<file path="config.mk">
export PLATFORM = ihp-sg13g2
export DESIGN_NAME = fpa_controller
export DESIGN_NICKNAME = d
export VERILOG_FILES = /design/src/rtl/fpa_controller.sv
export SDC_FILE = /design/constraint.sdc
export NUM_CORES = 1
export LEC_CHECK = 0
export ABC_AREA = 1
export BUFFER_PORTS_ARGS = -buffer_cell sg13g2_buf_4
export CORE_AREA = 22 22 85 88
export DETAILED_ROUTE_END_ITERATION = 12
export DIE_AREA = 0 0 107 110
export HOLD_SLACK_MARGIN = 0.03
export REMOVE_ABC_BUFFERS = 1
export SETUP_SLACK_MARGIN = 0.1
export SLEW_MARGIN = 20
export SYNTH_ARGS = -nofsm -noshare
export SYNTH_HDL_FRONTEND = slang
export SYNTH_SLANG_ARGS = --single-unit
</file>
<file path="constraint.sdc">
create_clock -name clk -period 1 [get_ports clk]
set_input_delay 0.1 -clock clk [delete_from_list [all_inputs] [get_ports clk]]
set_output_delay 0.1 -clock clk [all_outputs]
set_load 0.02 [all_outputs]
</file>
<file path="src/rtl/fpa_controller.sv">
`default_nettype none
// ============================================================================
//  Module   : fpa_controller
//  Purpose  : Sequencing FSM for the 8-bit mini-float adder datapath
//             (load, add, iterative normalize, commit) with host handshake.
//  Revision : 1.0  initial release
// ============================================================================
module fpa_controller #(
  parameter int MANT_W         = 5,
  parameter int STEP_W         = 3,
  parameter int MAX_NORM_STEPS = 4
) (
  input  logic              clk,
  input  logic              clr,
  input  logic              start,
  input  logic              add_except,
  input  logic              norm_except,
  input  logic [MANT_W-1:0] mant,
  output logic              load_en,
  output logic              add_en,
  output logic              norm_en,
  output logic              norm_load,
  output logic              shift_right,
  output logic              done_en,
  output logic              busy,
  output logic              done,
  output logic [1:0]        exc_code
);

  typedef enum logic [3:0] {
    S_IDLE       = 4'd0,
    S_LOAD       = 4'd1,
    S_ADD        = 4'd2,
    S_ADD_CHK    = 4'd3,
    S_NORM_LOAD  = 4'd4,
    S_NORM_CHK   = 4'd5,
    S_NORM_SHIFT = 4'd6,
    S_DONE       = 4'd7,
    S_EXCEPT     = 4'd8
  } state_t;

  localparam logic [STEP_W-1:0] C_MAX_STEPS = STEP_W'(MAX_NORM_STEPS);
  localparam logic [1:0]        C_EXC_OK    = 2'b00;
  localparam logic [1:0]        C_EXC_ADD   = 2'b01;
  localparam logic [1:0]        C_EXC_INF   = 2'b10;
  localparam logic [1:0]        C_EXC_NORM  = 2'b11;

  state_t            r_state, w_state_nxt;
  logic [STEP_W-1:0] r_step_cnt, w_step_cnt_nxt;
  logic              r_dir, w_dir_nxt;
  logic [1:0]        r_exc, w_exc_nxt;

  always_ff @(posedge clk or negedge clr) begin
    if (!clr) begin
      r_state    <= S_IDLE;
      r_step_cnt <= '0;
      r_dir      <= 1'b0;
      r_exc      <= C_EXC_OK;
    end else begin
      r_state    <= w_state_nxt;
      r_step_cnt <= w_step_cnt_nxt;
      r_dir      <= w_dir_nxt;
      r_exc      <= w_exc_nxt;
    end
  end

  always_comb begin
    w_state_nxt    = r_state;
    w_step_cnt_nxt = r_step_cnt;
    w_dir_nxt      = r_dir;
    w_exc_nxt      = r_exc;
    load_en        = 1'b0;
    add_en         = 1'b0;
    norm_en        = 1'b0;
    norm_load      = 1'b0;
    done_en        = 1'b0;
    done           = 1'b0;
    busy           = (r_state != S_IDLE);

    case (r_state)
      S_IDLE: begin
        if (start) begin
          w_state_nxt    = S_LOAD;
          w_exc_nxt      = C_EXC_OK;
          w_step_cnt_nxt = '0;
        end
      end
      S_LOAD: begin
        load_en     = 1'b1;
        w_state_nxt = S_ADD;
      end
      S_ADD: begin
        add_en      = 1'b1;
        w_state_nxt = S_ADD_CHK;
      end
      S_ADD_CHK: begin
        if (add_except) begin
          w_exc_nxt   = C_EXC_ADD;
          w_state_nxt = S_EXCEPT;
        end else begin
          w_state_nxt = S_NORM_LOAD;
        end
      end
      S_NORM_LOAD: begin
        norm_en     = 1'b1;
        norm_load   = 1'b1;
        w_state_nxt = S_NORM_CHK;
      end
      // Checks are ordered by priority: saturation, give-up, carry, normalized, underflow.
      S_NORM_CHK: begin
        if (norm_except) begin
          w_exc_nxt   = C_EXC_INF;
          w_state_nxt = S_EXCEPT;
        end else if ((mant == '0) || (r_step_cnt == C_MAX_STEPS)) begin
          w_exc_nxt   = C_EXC_NORM;
          w_state_nxt = S_EXCEPT;
        end else if (mant[MANT_W-1]) begin
          w_dir_nxt   = 1'b1;
          w_state_nxt = S_NORM_SHIFT;
        end else if (mant[MANT_W-2]) begin
          w_state_nxt = S_DONE;
        end else begin
          w_dir_nxt   = 1'b0;
          w_state_nxt = S_NORM_SHIFT;
        end
      end
      S_NORM_SHIFT: begin
        norm_en     = 1'b1;
        if (r_step_cnt != '1) begin
          w_step_cnt_nxt = r_step_cnt + 1'b1;
        end
        w_state_nxt = S_NORM_CHK;
      end
      S_DONE: begin
        done_en     = 1'b1;
        done        = 1'b1;
        w_state_nxt = S_IDLE;
      end
      S_EXCEPT: begin
        done        = 1'b1;
        w_state_nxt = S_IDLE;
      end
      default: begin
        w_state_nxt = S_IDLE;
      end
    endcase
  end

  assign shift_right = r_dir;
  assign exc_code    = r_exc;

endmodule
`default_nettype wire

</file>
==> results.py, run 1 <==
metrics = {
    "clocking": {
        "worst_skew_pair.late_latency_ps": 160,
        "hold_buffers": 0,
        "clkTransAtPathRegs_ps": 50,
        "cts_buffers": 3,
        "htreeDepth": 1,
        "tritoncts": "done",
        "cts_sinks": 10,
        "cts_buffer_depth": 2,
        "cts-root-buf": "buf_2",
    },
    "run": {
        "maxCapViolations": 0,
    },
    "min_path": {
        "min_to": "shift_right$_DFFE_PN0P_",
        "holdPathStages": 3,
        "worstHoldStart": "mant[4]",
        "hold_path.class": "in2reg",
    },
    "timing": {
        "drv_slew": 0,
        "tns_ps": 0,
        "fin_crit_ps": 915.6,
        "fmax_mhz": 1092,
        "skew_ps": 0.6089,
        "worst_pin_slew_ps": 224.5,
        "rsz0062_at_grt": "true",
        "hold_violations": 0,
        "finalSetupViolCount": 0,
        "fin_crit_sh": 0.9156,
        "drv_fanout": 0,
        "relSlewSlack": 0.9105,
    },
    "setup_path": {
        "crit_path_max_fanout": 4,
        "cp.arrival_ps": 820,
        "crit_required_ps": 900,
        "crit_type": "reg2out",
        "timing.rr.start": "r_state[3]$_DFFE_PN0P_",
        "cp-start-kind": "flip-flop",
        "r2r_slack_ps": 90,
        "rr_worst_depth": 8,
        "r2r-end": "r_step_cnt[2]$_DFFE_PN0P_",
        "cp-end-kind": "primary output",
    },
    "placement": {
        "portBuffers": 19,
        "gp_congestion": 0.5337,
        "place_area_mm2": 0.001361,
        "hpwl_mm": 1.862,
    },
    "floorplan": {
        "rows": 17,
        "ios": 20,
        "start_util": 0.2577,
        "core_mm2": 0.004041,
        "fp.dieW_um": 107,
        "fp.dieH_um": 110,
        "dieArea_mm2": 0.01177,
        "nWellTaps": 0,
    },
    "grt": {
        "grt_pass1_wl_mm": 3.657,
        "grt.total_usage": 0.02902,
        "grt.overflow.total": 0,
        "grt_max_degree": 9,
        "antenna_found_initial": 0,
        "grt_pass1_vias": 599,
    },
    "routing": {
        "avgRoutedWirePerCell_um": 19.66,
        "drcViolationCount": 0,
        "vias": 593,
        "finalWirelength_mm": 2.339,
        "drt_iter0_markers": 17,
        "detail_route.vias_per_cell": 4.983,
        "firstDrtPassIters": 4,
        "ant_nets": 0,
    },
    "power_and_ir_drop": {
        "p_total_mw": 1.903,
        "p_per_area_mw_per_mm2": 1215,
        "ir_drop_mv": 4.453,
        "leakagePower_nw": 161.4,
    },
    "synthesis": {
        "synthDistinctLibCells": 17,
        "synth_ff_type": "dfrbpq_1",
        "ys_seq_area_frac": 0.4704,
        "yosysMostFrequentCell": "nand2_1",
        "yosys.area.top_type": "dfrbpq_1",
        "ys_top_cells_by_count": "nand2_1 (18), nor2_1 (14), dfrbpq_1 (10)",
        "syn_area_per_cell_um2": 13.18,
        "syn_area_mm2": 0.001041,
        "synth_seq_cells": 10,
        "yosysWarnings": 1,
        "yosys.area.top_type_share": 0.4704,
        "ys_top_cells_by_area": "dfrbpq_1 (47%), nand2_1 (13%), nor2_1 (9.8%), nand3_1 (5.2%), inv_1 (4.2%)",
        "syn_inst": 79,
    },
    "layout": {
        "antenna_cells": 0,
        "drive_gt1_frac": 0.4118,
        "fin_area_mm2": 0.001566,
        "area_growth_pct": 50.35,
        "fillers": 277,
        "fin_nets": 131,
    },
    "outcome": {
        "outcome": "completed",
    },
}
## through the flow
step / std cells / hold WS, ps / setup WS [ps] / util
after CTS: 111 / 107.2 / 87.93 / 0.3588
after global placement: 104 / 273.7 / 91.31 / 0.3368
after floorplan: 79 / 197.0 / 138.5 / -
final: 119 / 111.1 / 84.40 / 0.3875
after detailed placement: 104 / 279.8 / 51.94 / 0.3368
after global routing: 119 / 104.7 / 6.648 / 0.3875
## layout by cell type, fill, tap and decap left out, types with 6 or more instances in the layout
master and n:
buf_4 17, nand2_1 16, buf_1 15, nor2_2 8, nor2_1 7, inv_1 7, nand3_1 6, buf_2 6
dfrbpq_1 6
## registers in the layout, summed over array words and instances, names as in the netlist
name         count
r_state          4
r_step_cnt       3
exc_code         2
shift_right      1
## cell type report
cell class	count	area, µm²	area share
Inverter	11	70.76	0.04519
Clock buffer	3	27.22	0.01738
Sequential cell	10	497.1	0.3175
Timing Repair Buffer	37	430.0	0.2746
Multi-Input combinational cell	58	540.7	0.3453
## worst max-delay path, cell delays in order, from the launching register on
cell,delay (ps)
dfrbpq_2,210
inv_4,30
nand2_2,80
buf_1,90
nor2_2,60
a21o_1,100
buf_8,80
## per-layer routing
layer / track usage / routed length [µm] / vias to the layer above
Metal1: - / - / 336
Metal2: 0.06658 / 1129 / 249
Metal3: 0.05096 / 1177 / 8
Metal4: 0 / 32 / 0
Metal5: 0 / 0 / -
## cell families after synthesis
group,synth area share
simple gates,0.3902
flops,0.4704
buf+inv,0.06620
compound gates,0.07317
## report_power, final
part / internal (mW) / switching (mW)
clock: 0.0596 / 0.0779
combinational: 0.421 / 0.473
sequential: 0.780 / 0.0918
## repair_timing
item	4_1_cts	5_1_grt
gates resized for setup	10	13
setup buffers	4	8
pin swaps	2	11
endpoints found under the setup margin	8	12
## how the worst max path moves through the flow
stage	endpoint	slack (ps)	cells past startpoint	start
floorplan	shift_right$_DFFE_PN0P_	140	5	r_state[0]$_DFFE_PN0P_
global placement	exc_code[1]$_DFFE_PN0P_	90	7	r_step_cnt[0]$_DFFE_PN0P_
detailed placement	exc_code[0]$_DFFE_PN0P_	50	7	r_step_cnt[0]$_DFFE_PN0P_
CTS	add_en	90	4	r_state[2]$_DFFE_PN0P_
global route	r_step_cnt[2]$_DFFE_PN0P_	7	8	r_state[3]$_DFFE_PN0P_
finish	done	80	6	r_state[3]$_DFFE_PN0P_
Power figures use the tool's default switching activity.
==> run 2, diff against run 1 <==
Settings changed: CORE_AREA 22 22 85 88 to 24 24 87 90, DIE_AREA 0 0 107 110 to 0 0 111 114.
==> results.py, run 2 (same netlist as run 1, synthesis figures left out) <==
metrics = {
    "timing": {
        "hold_violations": 0,
        "fin_crit_ps": 943.2,
        "skew_ps": 0.2654,
        "drv_slew": 0,
        "worst_pin_slew_ps": 171.9,
        "rsz0062_at_grt": "true",
        "drv_fanout": 0,
        "relSlewSlack": 0.9314,
        "fin_hold_ws_ps": 113.8,
        "finalSetupViolCount": 0,
        "layout_setup_ws_ps": 56.85,
        "fmax_mhz": 1060,
        "fin_crit_sh": 0.9432,
    },
    "clocking": {
        "clkTransAtPathRegs_ps": 50,
        "cts_buffers": 3,
        "cts-root-buf": "buf_2",
        "tritoncts": "done",
        "cts_sinks": 10,
        "worst_skew_pair.late_latency_ps": 150,
        "cts_buffer_depth": 2,
        "htreeDepth": 1,
    },
    "setup_path": {
        "timing.rr.start": "r_state[0]$_DFFE_PN0P_",
        "cp-end-kind": "flip-flop",
        "crit_path_max_fanout": 6,
        "crit_required_ps": 1040,
        "r2r_slack_ps": 60,
        "cp.arrival_ps": 980,
        "cp-start-kind": "flip-flop",
        "rr_worst_depth": 7,
        "crit_type": "reg2reg",
        "r2r-end": "exc_code[1]$_DFFE_PN0P_",
    },
    "power_and_ir_drop": {
        "comb_power_share": 0.473,
        "p_int_mw": 1.272,
        "p_per_area_mw_per_mm2": 1256,
        "swShare": 0.3457,
        "ir_drop_mv": 10.81,
        "leakagePower_nw": 145.6,
        "p_switching_uw": 672.0,
        "p_clk_frac": 0.070,
        "seqPwrFrac": 0.456,
    },
    "layout": {
        "fin_area_mm2": 0.001548,
        "drive_gt1_frac": 0.4167,
        "antenna_cells": 0,
        "largest_reg_flops": 4,
        "utilization": 0.4070,
        "fin_nets": 132,
        "area_growth_pct": 48.61,
        "multi_input_area_um2": 528.0,
        "layout_commonest_cell": "buf_4",
        "largest_register": "r_state",
        "fillers": 263,
        "final_cell_mix": "buf_4 (19), nand2_1 (17), buf_1 (16)",
        "seq_area_um2": 500.8,
    },
    "routing": {
        "routed-wl-metal3_mm": 1.291,
        "wl_metal2_mm": 1.332,
        "drcViolationCount": 0,
        "vias": 619,
        "drt_iter0_markers": 19,
        "firstDrtPassIters": 3,
        "finalWirelength_mm": 2.666,
        "ant_nets": 0,
        "avgRoutedWirePerCell_um": 22.22,
        "detail_route.vias_per_cell": 5.158,
        "dr_wl_metal4_um": 42,
    },
    "floorplan": {
        "core_mm2": 0.003803,
        "ios": 20,
        "nWellTaps": 0,
        "start_util": 0.2739,
        "fp.dieH_um": 114,
        "fp.dieW_um": 111,
        "rows": 16,
        "dieArea_mm2": 0.01265,
    },
    "outcome": {
        "outcome": "completed",
    },
    "placement": {
        "hpwl_mm": 2.011,
        "portBuffers": 19,
        "post-place-ws_ps": 11.73,
        "place_area_mm2": 0.001363,
        "gp_congestion": 0.5144,
    },
    "grt": {
        "grt_pass1_wl_mm": 3.981,
        "grt_pass1_vias": 666,
        "grt.overflow.total": 0,
        "grt.total_usage": 0.02876,
        "grt_max_degree": 7,
        "antenna_found_initial": 0,
    },
    "min_path": {
        "hold_path.class": "in2reg",
        "worstHoldStart": "mant[4]",
        "holdPathStages": 3,
        "min_to": "shift_right$_DFFE_PN0P_",
    },
    "run": {
        "maxCapViolations": 0,
    },
}
## run 2: changes by cell type in the layout (fill, tap and decap cells not counted), sizes merged
cell and delta:
buf +1
## run 2: worst max-delay path by stage
stage	startpoint	endpoint	cells after the start
floorplan	r_state[0]$_DFFE_PN0P_	shift_right$_DFFE_PN0P_	5
global placement	r_step_cnt[0]$_DFFE_PN0P_	exc_code[0]$_DFFE_PN0P_	7
detailed placement	r_state[3]$_DFFE_PN0P_	exc_code[1]$_DFFE_PN0P_	8
CTS	r_state[3]$_DFFE_PN0P_	exc_code[0]$_DFFE_PN0P_	9
global route	r_state[0]$_DFFE_PN0P_	exc_code[1]$_DFFE_PN0P_	7
finish	r_state[0]$_DFFE_PN0P_	exc_code[1]$_DFFE_PN0P_	7
## run 2: metrics by stage
stage / std cells / total power [mW] / TNS [ps]
2_1_floorplan: 79 / 1.266 / 0
3_3_place_gp: 104 / 1.593 / 0
3_5_place_dp: 104 / 1.617 / 0
4_1_cts: 109 / 1.842 / 0
5_1_grt: 120 / 2.072 / -30.06
6_report: 120 / 1.944 / 0
## run 2: repair_timing
action | 4_1_cts | 5_1_grt
hold buffers | 0 | 0
pin swaps | 4 | 4
resized for setup | 16 | 5
endpoints found under the hold margin | 0 | 0
setup buffers | 2 | 11
setup endpoints to repair | 8 | 10
## run 2: area by class of cell
cell class                 count  share of cell area
timing repair buffer          38              0.2708
sequential                    10              0.3236
clock buffer                   3             0.01759
inverter                      11             0.04689
multi-input combinational     58              0.3411
## run 2: routing by layer
layer,up-vias,part of all wire,track usage
Metal1,339,-,-
Metal2,272,0.50,0.06518
Metal3,8,0.48,0.05144
Metal4,0,0.016,0
Metal5,-,0,0
## run 2: power groups by stage
stage	logic (mW)	registers, mW	clock network, mW
final	0.920	0.887	0.137
after floorplan	0.392	0.874	0
after global placement	0.731	0.861	0
after CTS	0.819	0.877	0.147
after global routing	1.01	0.903	0.154
after detailed placement	0.753	0.863	0
## run 2: worst max-delay path: stages (launching register included)
cell	delay, ps
dfrbpq_2	220
nor2_1	100
nand3_1	110
buf_2	120
nand2_2	50
nand3_1	110
nand2_1	60
nand2_1	50
==> run 3, diff against run 2 <==
Settings changed: RECOVER_POWER set to 100.
==> results.py, run 3 (same netlist as run 1, synthesis figures left out) <==
metrics = {
    "run": {
        "maxCapViolations": 0,
    },
    "timing": {
        "drv_slew": 0,
        "rsz0062_at_grt": "true",
        "finalSetupViolCount": 0,
        "drv_fanout": 0,
        "fin_crit_ps": 942.9,
        "fin_hold_ws_ps": 114.6,
        "layout_setup_ws_ps": 57.14,
        "worst_pin_slew_ps": 172.1,
        "skew_ps": 0.3332,
        "hold_violations": 0,
        "fmax_mhz": 1061,
        "fin_crit_sh": 0.9429,
        "relSlewSlack": 0.9313,
    },
    "clocking": {
        "worst_skew_pair.late_latency_ps": 150,
        "htreeDepth": 1,
        "hold_buffers": 0,
        "cts_buffer_depth": 2,
        "cts_buffers": 3,
        "cts-root-buf": "buf_2",
        "cts_sinks": 10,
        "tritoncts": "done",
        "clkTransAtPathRegs_ps": 50,
    },
    "routing": {
        "vias": 618,
        "dr_wl_metal4_um": 34,
        "routed-wl-metal3_mm": 1.292,
        "detail_route.vias_per_cell": 5.150,
        "wl_metal2_mm": 1.341,
        "drcViolationCount": 0,
        "avgRoutedWirePerCell_um": 22.23,
        "finalWirelength_mm": 2.668,
        "firstDrtPassIters": 3,
        "ant_nets": 0,
        "drt_iter0_markers": 25,
    },
    "layout": {
        "layout_commonest_cell": "buf_1",
        "final_cell_mix": "buf_1 (22), nand2_1 (17), buf_4 (13)",
        "largest_register": "r_state",
        "area_growth_pct": 44.25,
        "fin_nets": 132,
        "largest_reg_flops": 4,
        "drive_gt1_frac": 0.3583,
        "antenna_cells": 0,
        "fin_area_mm2": 0.001502,
        "fillers": 266,
    },
    "placement": {
        "post-place-ws_ps": 11.73,
        "place_area_mm2": 0.001363,
        "hpwl_mm": 2.011,
        "gp_congestion": 0.5144,
        "portBuffers": 19,
    },
    "outcome": {
        "outcome": "completed",
    },
    "setup_path": {
        "cp-start-kind": "flip-flop",
        "cp.arrival_ps": 980,
        "crit_path_max_fanout": 6,
        "crit_type": "reg2reg",
        "crit_required_ps": 1040,
        "cp-end-kind": "flip-flop",
    },
    "floorplan": {
        "core_mm2": 0.003803,
        "rows": 16,
        "fp.dieH_um": 114,
        "nWellTaps": 0,
        "fp.dieW_um": 111,
        "dieArea_mm2": 0.01265,
        "ios": 20,
        "start_util": 0.2739,
    },
    "power_and_ir_drop": {
        "leakagePower_nw": 147.1,
        "p_per_area_mw_per_mm2": 1256,
        "ir_drop_mv": 11.93,
    },
    "min_path": {
        "hold_path.class": "in2reg",
    },
    "grt": {
        "grt_pass1_vias": 666,
        "grt.overflow.total": 0,
        "grt_pass1_wl_mm": 3.981,
        "antenna_found_initial": 0,
        "grt_max_degree": 7,
        "grt.total_usage": 0.02876,
    },
}
run 3: cell types whose count changed in the layout (fill, tap and decap cells not counted):
cell	before	now
buf_1	16	22
buf_4	19	13
inv_1	6	7
inv_2	4	3
run 3: final cells by class:
type	count	area (µm²)	share of cell area
inverters	11	70.76	0.04710
flip-flops and latches	10	500.8	0.3333
multi-input cells	58	528.0	0.3514
clock buffers	3	27.22	0.01812
repair buffers	38	375.6	0.2500
run 3: what timing repair did:
item | in CTS | in global routing
endpoints found under the setup margin | 8 | 10
setup buffers | 2 | 11
pin swaps | 4 | 4
resized for setup | 16 | 5
cloned | 0 | 0
run 3: critical path, stage by stage (launching register included):
cell	delay (ps)
dfrbpq_2	220
nor2_1	100
nand3_1	110
buf_2	120
nand2_2	50
nand3_1	110
nand2_1	60
nand2_1	50
run 3: per-stage QoR:
stage | power (mW) | TNS (ps) | std cells | utilization
after floorplan | 1.266 | 0 | 79 | -
after global placement | 1.593 | 0 | 104 | 0.3583
after detailed placement | 1.617 | 0 | 104 | 0.3583
after CTS | 1.842 | 0 | 109 | 0.3826
after global routing | 2.014 | -29.75 | 120 | 0.3950
final | 1.887 | 0 | 120 | 0.3950
run 3: per-layer routing:
layer,GRT usage,share of wire,up-vias
Metal1,-,-,339
Metal2,0.06518,0.50,271
Metal3,0.05144,0.48,8
Metal4,0,0.013,0
Metal5,0,0,-
run 3: path summary, 6_finish.rpt:
check | cells past startpoint | slack, ps | startpoint | end
worst min register to register | 2 | 290 | exc_code[0]$_DFFE_PN0P_ | exc_code[0]$_DFFE_PN0P_
min in group asynchronous | 1 | 200 | clr | r_step_cnt[1]$_DFFE_PN0P_
max in group asynchronous | 2 | 560 | clr | shift_right$_DFFE_PN0P_
worst min-delay path | 3 | 110 | mant[4] | shift_right$_DFFE_PN0P_
worst max register to register | 7 | 60 | r_state[0]$_DFFE_PN0P_ | exc_code[1]$_DFFE_PN0P_
worst max-delay path | 7 | 60 | r_state[0]$_DFFE_PN0P_ | exc_code[1]$_DFFE_PN0P_
run 3: report_power, final:
group / switching, mW / internal [mW]
Clock: 0.0774 / 0.0596
Combinational: 0.491 / 0.375
Sequential: 0.0993 / 0.785
Total: 0.668 / 1.22
